[src/rtl/multibyte_add_seq_pkg.sv]
// ---------------------------------------------------------------------------
// multibyte_add_seq_pkg
// Shared definitions for the sequential multi-precision adder/subtractor:
// FSM state encodings, byte width, and the operand-width default and legal
// range.
// ---------------------------------------------------------------------------
package multibyte_add_seq_pkg;

    localparam int BYTE           = 8;
    localparam int NBYTES_DEFAULT = 4;
    localparam int NBYTES_MIN     = 2;
    localparam int NBYTES_MAX     = 8;

    typedef enum logic [1:0] {
        IDLE = 2'd0,
        RUN  = 2'd1,
        DONE = 2'd2
    } state_t;

endpackage

[src/rtl/multibyte_add_seq_if.sv]
// ---------------------------------------------------------------------------
// multibyte_add_seq_if
// Request/result bundle for multibyte_add_seq.
//   master : drives start, sub, ci, a, b; observes busy, done, y, c, n, v, z
//   slave  : the adder block itself (mirror of master)
// ---------------------------------------------------------------------------
interface multibyte_add_seq_if
    import multibyte_add_seq_pkg::*;
#(
    parameter int NBYTES = NBYTES_DEFAULT
) ();

    logic                   start;
    logic                   sub;
    logic                   ci;
    logic [BYTE*NBYTES-1:0] a;
    logic [BYTE*NBYTES-1:0] b;
    logic                   busy;
    logic                   done;
    logic [BYTE*NBYTES-1:0] y;
    logic                   c;
    logic                   n;
    logic                   v;
    logic                   z;

    modport master (
        output start, sub, ci, a, b,
        input  busy, done, y, c, n, v, z
    );

    modport slave (
        input  start, sub, ci, a, b,
        output busy, done, y, c, n, v, z
    );

endinterface

[src/rtl/multibyte_add_seq_adder.sv]
// ---------------------------------------------------------------------------
// adder
// The shared 8-bit combinational adder with NZCV-style flags.
//   a, b : byte operands        ci : carry in
//   y    : sum byte             c  : carry out of bit 7
//   n    : y[7]                 v  : carry into bit 7 xor carry out
//   z    : y == 0
// ---------------------------------------------------------------------------
module adder (
    input  logic [7:0] a,
    input  logic [7:0] b,
    input  logic       ci,
    output logic [7:0] y,
    output logic       c,
    output logic       n,
    output logic       v,
    output logic       z
);

    logic [8:0] sum;
    logic       c_into_msb;

    assign sum        = {1'b0, a} + {1'b0, b} + {8'd0, ci};
    // The sum bit is a^b^carry_in, so the carry into bit 7 falls back out.
    assign c_into_msb = a[7] ^ b[7] ^ sum[7];

    assign y = sum[7:0];
    assign c = sum[8];
    assign n = sum[7];
    assign v = c_into_msb ^ sum[8];
    assign z = ~|sum[7:0];

endmodule

[src/rtl/multibyte_add_seq.sv]
// ---------------------------------------------------------------------------
// multibyte_add_seq
// Wide add/subtract computed one byte per clock through a single 8-bit
// adder, with the inter-byte carry held in a register.
//   clk   : system clock, rising edge
//   rst_n : asynchronous active-low reset
//   bus   : slave side of multibyte_add_seq_if
//           start/sub/ci/a/b in; busy/done/y/c/n/v/z out (all registered)
// Result is valid from the done pulse, NBYTES+1 edges after acceptance.
// ---------------------------------------------------------------------------
module multibyte_add_seq
    import multibyte_add_seq_pkg::*;
#(
    parameter int NBYTES = NBYTES_DEFAULT
) (
    input  logic                  clk,
    input  logic                  rst_n,
    multibyte_add_seq_if.slave    bus
);

    localparam int W     = BYTE * NBYTES;
    localparam int IDX_W = $clog2(NBYTES);

    if (NBYTES < NBYTES_MIN || NBYTES > NBYTES_MAX) begin : g_bad_nbytes
        $error("multibyte_add_seq: NBYTES out of range");
    end

    state_t             state;
    logic [W-1:0]       a_r;
    logic [W-1:0]       b_r;     // already inverted when subtracting
    logic [W-1:0]       y_r;
    logic               carry_r;
    logic               zacc;    // AND of per-byte Z so far
    logic [IDX_W-1:0]   idx;
    logic               busy_r, done_r;
    logic               c_r, n_r, v_r, z_r;

    logic [BYTE-1:0]    add_a, add_b, add_y;
    logic               add_c, add_n, add_v, add_z;
    logic               last_byte;

    assign add_a     = a_r[idx*BYTE +: BYTE];
    assign add_b     = b_r[idx*BYTE +: BYTE];
    assign last_byte = (idx == IDX_W'(NBYTES - 1));

    adder u_adder (
        .a  (add_a),
        .b  (add_b),
        .ci (carry_r),
        .y  (add_y),
        .c  (add_c),
        .n  (add_n),
        .v  (add_v),
        .z  (add_z)
    );

    // NOTE: all state below uses non-blocking assignments so every register
    // samples pre-edge values; blocking here would let idx/carry_r updates
    // leak into the same edge's byte mux.
    always_ff @(posedge clk or negedge rst_n) begin
        if (!rst_n) begin
            state   <= IDLE;
            a_r     <= '0;
            b_r     <= '0;
            y_r     <= '0;
            carry_r <= 1'b0;
            zacc    <= 1'b0;
            idx     <= '0;
            busy_r  <= 1'b0;
            done_r  <= 1'b0;
            c_r     <= 1'b0;
            n_r     <= 1'b0;
            v_r     <= 1'b0;
            z_r     <= 1'b0;
        end else begin
            case (state)
                IDLE, DONE: begin
                    done_r <= 1'b0;
                    if (bus.start) begin
                        a_r     <= bus.a;
                        b_r     <= bus.sub ? ~bus.b : bus.b;
                        carry_r <= bus.ci;
                        idx     <= '0;
                        zacc    <= 1'b1;
                        busy_r  <= 1'b1;
                        state   <= RUN;
                    end else begin
                        state   <= IDLE;
                    end
                end

                RUN: begin
                    y_r[idx*BYTE +: BYTE] <= add_y;
                    carry_r <= add_c;
                    zacc    <= zacc & add_z;
                    if (last_byte) begin
                        c_r    <= add_c;
                        n_r    <= add_n;
                        v_r    <= add_v;
                        z_r    <= zacc & add_z;
                        busy_r <= 1'b0;
                        done_r <= 1'b1;
                        state  <= DONE;
                    end else begin
                        idx    <= idx + 1'b1;
                    end
                end

                default: begin
                    busy_r <= 1'b0;
                    done_r <= 1'b0;
                    state  <= IDLE;
                end
            endcase
        end
    end

    assign bus.busy = busy_r;
    assign bus.done = done_r;
    assign bus.y    = y_r;
    assign bus.c    = c_r;
    assign bus.n    = n_r;
    assign bus.v    = v_r;
    assign bus.z    = z_r;

endmodule

[src/flat_wrapper.sv]
// flat-port wrapper written by rule: the top's interface ports become plain ports
module multibyte_add_seq_flat import multibyte_add_seq_pkg::*;
#(
    parameter int NBYTES = NBYTES_DEFAULT
)
  (clk, rst_n, bus_start, bus_sub, bus_ci, bus_a, bus_b, bus_busy, bus_done, bus_y, bus_c, bus_n, bus_v, bus_z);
  multibyte_add_seq_if #(.NBYTES(NBYTES)) bus_i ();
  input  logic clk;
  input  logic rst_n;
  input wire logic [$bits(bus_i.start)-1:0] bus_start;
  input wire logic [$bits(bus_i.sub)-1:0] bus_sub;
  input wire logic [$bits(bus_i.ci)-1:0] bus_ci;
  input wire logic [$bits(bus_i.a)-1:0] bus_a;
  input wire logic [$bits(bus_i.b)-1:0] bus_b;
  output wire logic [$bits(bus_i.busy)-1:0] bus_busy;
  output wire logic [$bits(bus_i.done)-1:0] bus_done;
  output wire logic [$bits(bus_i.y)-1:0] bus_y;
  output wire logic [$bits(bus_i.c)-1:0] bus_c;
  output wire logic [$bits(bus_i.n)-1:0] bus_n;
  output wire logic [$bits(bus_i.v)-1:0] bus_v;
  output wire logic [$bits(bus_i.z)-1:0] bus_z;
  assign bus_i.start = bus_start;
  assign bus_i.sub = bus_sub;
  assign bus_i.ci = bus_ci;
  assign bus_i.a = bus_a;
  assign bus_i.b = bus_b;
  assign bus_busy = bus_i.busy;
  assign bus_done = bus_i.done;
  assign bus_y = bus_i.y;
  assign bus_c = bus_i.c;
  assign bus_n = bus_i.n;
  assign bus_v = bus_i.v;
  assign bus_z = bus_i.z;
  multibyte_add_seq #(.NBYTES(NBYTES)) u_core (.clk(clk), .rst_n(rst_n), .bus(bus_i));
endmodule
[config.mk]
export PLATFORM = asap7
export DESIGN_NAME = multibyte_add_seq_flat
export DESIGN_NICKNAME = d
export VERILOG_FILES = /design/src/rtl/multibyte_add_seq_pkg.sv /design/src/rtl/multibyte_add_seq_if.sv /design/src/rtl/multibyte_add_seq_adder.sv /design/src/rtl/multibyte_add_seq.sv /design/src/flat_wrapper.sv
export SDC_FILE = /design/constraint.sdc
export NUM_CORES = 1
export LEC_CHECK = 0
export ABC_AREA = 0
export BUFFER_PORTS_ARGS = -buffer_cell BUFx3_ASAP7_75t_R
export CORE_UTILIZATION = 30
export CORNER = BC
export DETAILED_ROUTE_END_ITERATION = 6
export SLEW_MARGIN = 20
export SYNTH_ARGS = -nofsm -noshare
export SYNTH_HDL_FRONTEND = slang
export SYNTH_SLANG_ARGS = --single-unit
[constraint.sdc]
# times in ps, capacitances in fF
create_clock -name clk -period 730 [get_ports clk]
set_input_delay 146 -clock clk [delete_from_list [all_inputs] [get_ports clk]]
set_output_delay 146 -clock clk [all_outputs]
set_load 1 [all_outputs]
==> impl_metrics.py, run 1 <==
metrics = {
    "flow_run": {
        "cap_violations": 0,
    },
    "synthesis": {
        "netlist_area_um2": 95.0,
        "synth_cell_types": 39,
        "yosysWarnings": 1,
        "ys_ff_latch": 107,
        "synth_top_area_share_pct": 42.7,
        "yosysSeqAreaShare_pct": 42.7,
        "syn-mean-instance-area_um2": 0.153,
        "ys.flop_type": "DFFASRHQNx1",
        "synth_top_area_cell": "DFFASRHQNx1",
        "async_flop_share_pct": 100,
        "ys_top_cells_by_area": "DFFASRHQNx1 43%, OA21x2 8.8%, NAND2x1 7.9%",
        "postSynthCellCount": 623,
    },
    "timing": {
        "hold_violations": 0,
        "period_share_pct": 62.9,
        "drv_slew": 0,
        "slew_headroom_pct": 31.6,
        "fmax_ghz": 2.18,
        "fin_crit_ps": 459,
        "setup_viol_count_final": 0,
        "tns_ps": 0,
        "finClkSkew_ps": 4.70,
        "rsz0062_at_grt": "false",
        "holdWs_ps": 47.4,
        "worstMarginPinSlew_ps": 219,
    },
    "worst_setup_path": {
        "cp_data_required_time_ps": 768,
        "cp_max_fo": 30,
        "r2r_slack_ps": 271,
        "reg2reg_depth": 10,
        "cp_slowest_stage_delay_ps": 118,
        "cp_data_arrival_time_ps": 497,
        "critPathCaptureType": "flip-flop",
        "cp_cell_sequence": "INVx1 -> AO211x2 -> NAND2x1 -> FAx1 -> AND3x1 -> OR4x1 -> AOI22x1 -> XOR2x1 -> AND5x2 -> OA21x2",
        "r2r-start": "u_core.idx[0]$_DFFE_PN0P_",
        "crit_buf_inv": 1,
        "critPathKind": "flip-flop to flip-flop",
        "critPathLaunchType": "flip-flop",
        "cp_top_family": "flip-flops",
        "r2r-end": "u_core.zacc$_DFFE_PN0P_",
        "critPathSlowestCell": "DFFASRHQNx1",
    },
    "floorplanning": {
        "io_pins": 107,
        "initial_core_util_pct": 30.5,
        "die_h_um": 19.8,
        "row_count": 65,
        "dieArea_um2": 392,
        "core_um2": 312,
        "die_w_um": 19.8,
    },
    "clock_tree": {
        "clk_transition_reported_paths_ps": 23,
        "cts_tree": "done",
        "root_buffer": "BUFx4",
        "cts_resized": 0,
        "postCtsSetupBuffers": 0,
        "insertion_delay_ps": 51,
        "cts_max_level": 3,
        "cts_made_buffers": 9,
        "cts_buffer_depth": 2,
        "cts_hold_buf": 0,
        "cts_sinks": 107,
    },
    "global_routing": {
        "grt_use_m4_pct": 2.19,
        "grt_pass1_vias": 5535,
        "grt_max_degree": 56,
        "gr-max-usage-layer": "M2",
        "m2_usage_pct": 14.5,
        "grt_use_m3_pct": 11.1,
        "grt_pass1_wl_mm": 2.94,
        "grt_remaining_overflow": 0,
        "grt_use_total_pct": 5.99,
    },
    "detailed_routing": {
        "vias_per_cell": 6.34,
        "vias": 5988,
        "drt-initial-drc-count": 199,
        "wl_per_cell_um": 2.02,
        "ant_nets": 0,
        "drc": 0,
        "drt_wl_total_mm": 1.91,
        "drtPass1Iterations": 4,
    },
    "place": {
        "placed_area_um2": 109,
        "place.gp.congestion": 0.560,
        "hpwl_mm": 1.44,
        "dp.cells": 928,
        "io_buffers": 106,
    },
    "hold_path": {
        "holdPathStages": 2,
        "hold_end": "u_core.b_r[3]$_DFFE_PN0P_",
        "hold_class": "flip-flop to flip-flop",
        "hp-start": "u_core.b_r[3]$_DFFE_PN0P_",
    },
    "final_layout": {
        "drive_gt1_share_pct": 42.4,
        "synthToLayoutAreaGrowth_pct": 16.8,
        "layout_common_cells": "109 x BUFx3, 107 x DFFASRHQNx1, 107 x TIEHIx1",
        "postLayoutCellArea_um2": 111,
        "n_antenna_cell": 0,
        "fillers": 1518,
        "instances_no_fill": 944,
        "nets": 880,
        "layout_commonest_cell": "BUFx3",
    },
    "outcome": {
        "status": "finished, final reports clean",
    },
}
worst register-to-register path: stages, from the launching register on:
cell and delay (ps):
DFFASRHQNx1 118, INVx1 109, AO211x2 43, NAND2x1 14
FAx1 25, AND3x1 18, OR4x1 31, AOI22x1 20
XOR2x1 20, AND5x2 32, OA21x2 16
worst max path at each step:
stage                                         start                       to  slack, ps  cells past startpoint
after floorplan           u_core.idx[1]$_DFFE_PN0P_  u_core.zacc$_DFFE_PN0P_        383                     14
after global placement    u_core.idx[0]$_DFFE_PN0P_  u_core.zacc$_DFFE_PN0P_        285                     10
after detailed placement  u_core.idx[0]$_DFFE_PN0P_  u_core.zacc$_DFFE_PN0P_        275                     10
after CTS                 u_core.idx[0]$_DFFE_PN0P_  u_core.zacc$_DFFE_PN0P_        270                     10
after global routing      u_core.idx[0]$_DFFE_PN0P_  u_core.zacc$_DFFE_PN0P_        259                     10
final                     u_core.idx[0]$_DFFE_PN0P_  u_core.zacc$_DFFE_PN0P_        271                     10
state kept, by name (all words and copies together), names as in the netlist:
name             cells
u_core.state         2
u_core.bus.c         1
u_core.bus.busy      1
u_core.zacc          1
u_core.bus.y        32
u_core.b_r          32
u_core.carry_r       1
u_core.bus.v         1
u_core.bus.n         1
u_core.a_r          32
u_core.bus.z         1
u_core.idx           2
synthesized netlist by cell type, types with 4 or more instances:
cell,number
DFFASRHQNx1,107
NAND2x1,86
OA21x2,82
INVx1,57
AND2x2,40
XOR2x2,33
AO21x1,32
BUFx2,32
AO211x2,25
NOR2x1,22
AO221x1,9
AOI211x1,9
AOI21x1,9
XNOR2x2,9
AND3x1,8
OR2x2,8
OR3x1,7
AND4x1,5
OA211x2,5
AO22x1,4
BUFx6f,4
MAJx2,4
routing by layer:
layer | share of wire (%) | wire [um]
M2 | 43 | 813
M3 | 45 | 858
M4 | 8.8 | 167
M5 | 3.5 | 67
M6 | 0 | 0
M7 | 0 | 0
final cells by class:
type	count	area (um^2)	area share, %
clock inverters	3	0.277	0.250
flip-flops and latches	107	40.6	36.5
well taps	130	3.79	3.42
multi-input cells	417	48.3	43.5
repair buffers	109	9.54	8.59
inverters	58	2.58	2.32
tie cells	107	4.68	4.22
clock buffers	13	1.31	1.18
per-stage QoR:
step / util (%) / setup WS (ps)
finish: 35.6 / 271
detailed placement: 35.1 / 275
CTS: 35.6 / 270
global placement: 35.1 / 285
global route: 35.6 / 259
floorplan: - / 383
logic make-up after synthesis:
logic type	count (synthesis)	synth area share [%]
AOI/OAI and AO/OA	185	25.0
and+or+nand+nor	182	17.3
DFF	107	42.7
buffers and inverters	98	6.55
xor gates and xnor gates	44	7.46
adders and majority gates	6	0.982
other	1	0.0460
Power of run 1 is not shown: default switching activity piles up to over one toggle a cycle in this logic, so the estimate is an artifact.
==> inputs of run 2 (changes only) <==
==> constraint.sdc (replaced) <==
# times in ps, capacitances in fF
create_clock -name clk -period 388 [get_ports clk]
set_input_delay 77.6 -clock clk [delete_from_list [all_inputs] [get_ports clk]]
set_output_delay 77.6 -clock clk [all_outputs]
set_load 1 [all_outputs]
==> impl_metrics.py, run 2 (synthesis results as in run 1) <==
metrics = {
    "floorplanning": {
        "io_pins": 107,
        "die_h_um": 19.8,
        "dieArea_um2": 392,
        "row_count": 65,
        "die_w_um": 19.8,
        "initial_core_util_pct": 30.5,
        "core_um2": 312,
    },
    "final_layout": {
        "layout_commonest_cell": "BUFx3",
        "multi_input_comb_area_um2": 48.3,
        "regArea_um2": 40.6,
        "fillers": 1513,
        "nets": 887,
        "n_antenna_cell": 0,
        "synthToLayoutAreaGrowth_pct": 17.9,
        "layout_common_cells": "115 x BUFx3, 107 x DFFASRHQNx1, 107 x TIEHIx1",
        "drive_gt1_share_pct": 42.9,
    },
    "detailed_routing": {
        "ant_nets": 0,
        "dr_wl_m3_um": 877,
        "drtPass1Iterations": 4,
        "wl_per_cell_um": 2.02,
        "vias": 5989,
        "drc": 0,
        "wl_m4_um": 146,
        "vias_per_cell": 6.30,
        "drt_wl_total_mm": 1.92,
        "drt-initial-drc-count": 129,
        "m2Wirelength_um": 819,
    },
    "timing": {
        "period_share_pct": 91.7,
        "setup_viol_count_final": 0,
        "worstMarginPinSlew_ps": 144,
        "finClkSkew_ps": 4.90,
        "rsz0062_at_grt": "false",
        "fin_crit_ps": 356,
        "fmax_ghz": 2.81,
        "slew_headroom_pct": 55.0,
        "tns_ps": 0,
        "hold_violations": 0,
        "drv_slew": 0,
        "holdWs_ps": 31.8,
    },
    "clock_tree": {
        "postCtsSetupBuffers": 0,
        "cts_sinks": 107,
        "cts_max_level": 3,
        "cts_resized": 0,
        "root_buffer": "BUFx4",
        "cts_made_buffers": 9,
        "clk_transition_reported_paths_ps": 25,
        "cts_tree": "done",
        "cts_buffer_depth": 2,
        "insertion_delay_ps": 52,
        "cts_hold_buf": 0,
    },
    "global_routing": {
        "grt_pass1_vias": 5525,
        "grt_remaining_overflow": 0,
        "grt_pass1_wl_mm": 3.01,
        "grt_max_degree": 52,
        "grt_use_total_pct": 6.11,
    },
    "worst_setup_path": {
        "cp_data_arrival_time_ps": 393,
        "critPathCaptureType": "flip-flop",
        "critPathSlowestCell": "DFFASRHQNx1",
        "reg2reg_depth": 12,
        "startpoint": "u_core.idx[1]$_DFFE_PN0P_",
        "r2r-start": "u_core.idx[1]$_DFFE_PN0P_",
        "r2r_slack_ps": 32,
        "cp_cell_sequence": "BUFx6f -> INVx4 -> AO21x1 -> OA21x2 -> FAx1 -> FAx1 -> AND3x1 -> OR4x1 -> AOI22x1 -> XOR2x1 -> AND5x2 -> OA21x2",
        "cp_top_family": "simple AND/OR/NAND/NOR gates",
        "cp_slowest_stage_delay_ps": 58,
        "cp_data_required_time_ps": 426,
        "crit_buf_inv": 2,
        "cp_max_fo": 24,
        "critPathLaunchType": "flip-flop",
        "critPathKind": "flip-flop to flip-flop",
        "r2r-end": "u_core.zacc$_DFFE_PN0P_",
    },
    "place": {
        "io_buffers": 106,
        "hpwl_mm": 1.50,
        "place.gp.congestion": 0.557,
    },
    "outcome": {
        "status": "finished, final reports clean",
    },
    "hold_path": {
        "hold_class": "input pin to asynchronous set/reset pin",
    },
    "flow_run": {
        "cap_violations": 0,
    },
}
run 2: cell types whose count changed in the layout (fill, tap and decap cells not counted):
| cell | change |
|---|---|
| BUFx3 | +6 |
| INVx5 | +1 |
| INVx3 | +2 |
| BUFx2 | -2 |
| CKINVDCx5p33 | +2 |
| INVx4 | -2 |
| BUFx6f | +1 |
| BUFx8 | -1 |
run 2: per-layer routing:
layer	up-vias	GRT usage, %	part of all wire, %
M2	3339	14.7	43
M6	0	0	0
M3	269	11.4	46
M5	0	1.81	3.9
M4	44	2.08	7.6
M7	-	0	0
M1	2337	-	-
run 2: area by class of cell:
cell class	instances	share of cell area, %
Clock buffer	10	0.885
Clock inverter	6	0.885
Inverter	58	2.30
Multi-Input combinational cell	417	43.1
Sequential cell	107	36.2
Tap cell	130	3.38
Tie cell	107	4.18
Timing Repair Buffer	116	9.11
run 2: worst reg2reg max path, delay by kind of cell, from the launching register on:
kind / cells / stage delay, ps
simple gates: 3 / 80
compound gates: 4 / 81
fa+ha+maj: 2 / 56
xor+xnor: 1 / 19
buf+inv: 2 / 49
flops: 1 / 58
run 2: worst max path at each step:
stage | slack (ps) | cells after the start | end
2_1_floorplan | 41 | 14 | u_core.zacc$_DFFE_PN0P_
3_3_place_gp | 43 | 12 | u_core.zacc$_DFFE_PN0P_
3_5_place_dp | 38 | 12 | u_core.zacc$_DFFE_PN0P_
4_1_cts | 33 | 12 | u_core.zacc$_DFFE_PN0P_
5_1_grt | 23 | 12 | u_core.zacc$_DFFE_PN0P_
6_report | 32 | 12 | u_core.zacc$_DFFE_PN0P_
run 2: through the flow:
| stage | std cells | setup WS [ps] | util [%] | area, um^2 |
|---|---|---|---|---|
| finish | 951 | 32.3 | 35.9 | 112 |
| global route | 951 | 22.9 | 35.9 | 112 |
| CTS | 951 | 33.3 | 35.9 | 112 |
| detailed placement | 935 | 38.1 | 35.3 | 110 |
| global placement | 935 | 42.8 | 35.3 | 110 |
| floorplan | 729 | 40.7 | - | 99.7 |
Power of run 2 is left out for the same reason.
==> inputs of run 3 (changes only) <==
--- a/config.mk
+++ b/config.mk
@@ -7,10 +7,13 @@
 export LEC_CHECK = 0
 export ABC_AREA = 0
 export BUFFER_PORTS_ARGS = -buffer_cell BUFx3_ASAP7_75t_R
+export CORE_MARGIN = 2.5
 export CORE_UTILIZATION = 30
 export CORNER = BC
 export DETAILED_ROUTE_END_ITERATION = 6
 export SLEW_MARGIN = 20
 export SYNTH_ARGS = -nofsm -noshare
 export SYNTH_HDL_FRONTEND = slang
+export SYNTH_HIERARCHICAL = 1
+export SYNTH_MINIMUM_KEEP_SIZE = 0
 export SYNTH_SLANG_ARGS = --single-unit
==> impl_metrics.py, run 3 <==
metrics = {
    "clock_tree": {
        "cts_hold_buf": 0,
        "cts_tree": "done",
        "cts_resized": 0,
        "cts_buffer_depth": 2,
        "cts_made_buffers": 9,
        "cts_sinks": 107,
        "postCtsSetupBuffers": 0,
        "cts_max_level": 3,
        "root_buffer": "BUFx4",
        "insertion_delay_ps": 52,
        "clk_transition_reported_paths_ps": 23,
    },
    "synthesis": {
        "ys.flop_type": "DFFASRHQNx1",
        "synth_most_common_cell": "DFFASRHQNx1",
        "yosys-top-cells-count": "107 x DFFASRHQNx1, 90 x AO21x1, 80 x INVx1",
        "postSynthCellCount": 613,
        "yosysWarnings": 34,
        "ys_top_cells_by_area": "DFFASRHQNx1 46%, AO21x1 8.9%, NAND2x1 6.4%",
        "synth_top_area_share_pct": 45.9,
        "netlist_area_um2": 88.3,
        "synth_cell_types": 39,
        "ys_ff_latch": 107,
        "yosysSeqAreaShare_pct": 45.9,
        "synth_top_area_cell": "DFFASRHQNx1",
        "async_flop_share_pct": 100,
        "syn-mean-instance-area_um2": 0.144,
    },
    "detailed_routing": {
        "drtPass1Iterations": 4,
        "vias": 6036,
        "wl_per_cell_um": 2.21,
        "vias_per_cell": 6.50,
        "drc": 0,
        "drt-initial-drc-count": 152,
        "ant_nets": 0,
        "drt_wl_total_mm": 2.06,
    },
    "floorplanning": {
        "io_pins": 107,
        "core_um2": 287,
        "initial_core_util_pct": 30.8,
        "dieArea_um2": 491,
        "die_h_um": 22.2,
        "die_w_um": 22.2,
        "row_count": 62,
    },
    "final_layout": {
        "layout_common_cells": "114 x BUFx3, 107 x DFFASRHQNx1, 107 x TIEHIx1",
        "layout_commonest_cell": "BUFx3",
        "drive_gt1_share_pct": 33.8,
        "n_antenna_cell": 0,
        "instances_no_fill": 929,
        "fillers": 1415,
        "postLayoutCellArea_um2": 104,
        "nets": 871,
        "synthToLayoutAreaGrowth_pct": 18.0,
    },
    "worst_setup_path": {
        "cp_data_required_time_ps": 425,
        "critPathLaunchType": "flip-flop",
        "critPathCaptureType": "flip-flop",
        "cp_data_arrival_time_ps": 400,
        "critPathKind": "flip-flop to flip-flop",
        "cp_max_fo": 27,
    },
    "timing": {
        "slew_headroom_pct": 42.8,
        "hold_violations": 0,
        "tns_ps": 0,
        "drv_slew": 0,
        "fmax_ghz": 2.76,
        "setup_viol_count_final": 0,
        "fin_crit_ps": 363,
        "worstMarginPinSlew_ps": 183,
        "finClkSkew_ps": 4.94,
        "period_share_pct": 93.5,
        "rsz0062_at_grt": "false",
    },
    "global_routing": {
        "grt_pass1_vias": 5480,
        "grt_pass1_wl_mm": 3.04,
        "grt_use_total_pct": 4.97,
        "grt_remaining_overflow": 0,
        "grt_max_degree": 86,
    },
    "outcome": {
        "status": "finished, final reports clean",
    },
    "place": {
        "io_buffers": 106,
        "hpwl_mm": 1.57,
        "placed_area_um2": 103,
        "place.gp.congestion": 0.541,
        "dp.cells": 913,
    },
    "flow_run": {
        "cap_violations": 0,
    },
    "hold_path": {
        "hold_class": "input pin to asynchronous set/reset pin",
    },
}
run 3: final cells by class:
type | instances | area, um^2 | share of cell area [%]
flip-flops and latches | 107 | 40.6 | 38.9
multi-input cells | 373 | 39.6 | 38.0
repair buffers | 118 | 10.6 | 10.1
tie cells | 107 | 4.68 | 4.49
inverters | 84 | 3.79 | 3.64
well taps | 124 | 3.62 | 3.47
clock buffers | 12 | 1.14 | 1.09
clock inverters | 4 | 0.321 | 0.308
run 3: path summary, 6_finish.rpt:
check,startpoint,end,slack (ps),cells past startpoint
max reg2reg,u_core/idx[1]$_DFFE_PN0P_,u_core/bus.z$_DFFE_PN0P_,25,14
min reg2reg,u_core/bus.y[2]$_DFFE_PN0P_,u_core/bus.y[2]$_DFFE_PN0P_,40,1
max,u_core/idx[1]$_DFFE_PN0P_,u_core/bus.z$_DFFE_PN0P_,25,14
min,rst_n,u_core/bus.y[30]$_DFFE_PN0P_,29,1
min in group clk,bus_a[15],u_core/a_r[15]$_DFFE_PN0P_,37,2
max in group asynchronous,rst_n,u_core/a_r[10]$_DFFE_PN0P_,269,2
run 3: logic make-up (layout without fill, tap and decap cells):
kind of cell,count (synthesis),after routing,share of synthesized area [%]
AND/OR/NAND/NOR,152,152,16.7
buffers and inverters,132,218,9.29
XOR/XNOR,45,45,8.22
AO/OA/AOI/OAI,170,170,18.8
adder cells (fa/ha/maj),6,6,1.06
flip-flops,107,107,45.9
other,1,107,0.0495
run 3: per-layer routing:
layer | wire [um] | track usage [%] | up-vias
M7 | 0 | 0 | -
M6 | 0 | 0 | 0
M5 | 115 | 2.07 | 2
M4 | 221 | 2.58 | 69
M3 | 912 | 9.02 | 336
M2 | 805 | 10.8 | 3331
M1 | - | - | 2298
run 3: worst max-delay path: stages, from the launching register on:
cell	delay [ps]
DFFASRHQNx1	55
INVx5	18
OA211x2	34
AO21x1	21
FAx1	22
INVx2	12
FAx1	17
INVx1	16
OA22x2	23
AO221x1	22
AND2x2	16
XNOR2x2	22
AND4x2	26
AND5x1	30
AO21x1	12
run 3: per-stage QoR:
step	utilization [%]	hold WS, ps	setup slack, ps
detailed placement	35.9	40.5	32.9
floorplan	-	38.2	29.3
global placement	35.9	39.5	34.6
CTS	36.4	28.3	28.0
global route	36.4	25.8	16.5
finish	36.4	28.8	25.2
Power of run 3 is left out for the same reason.
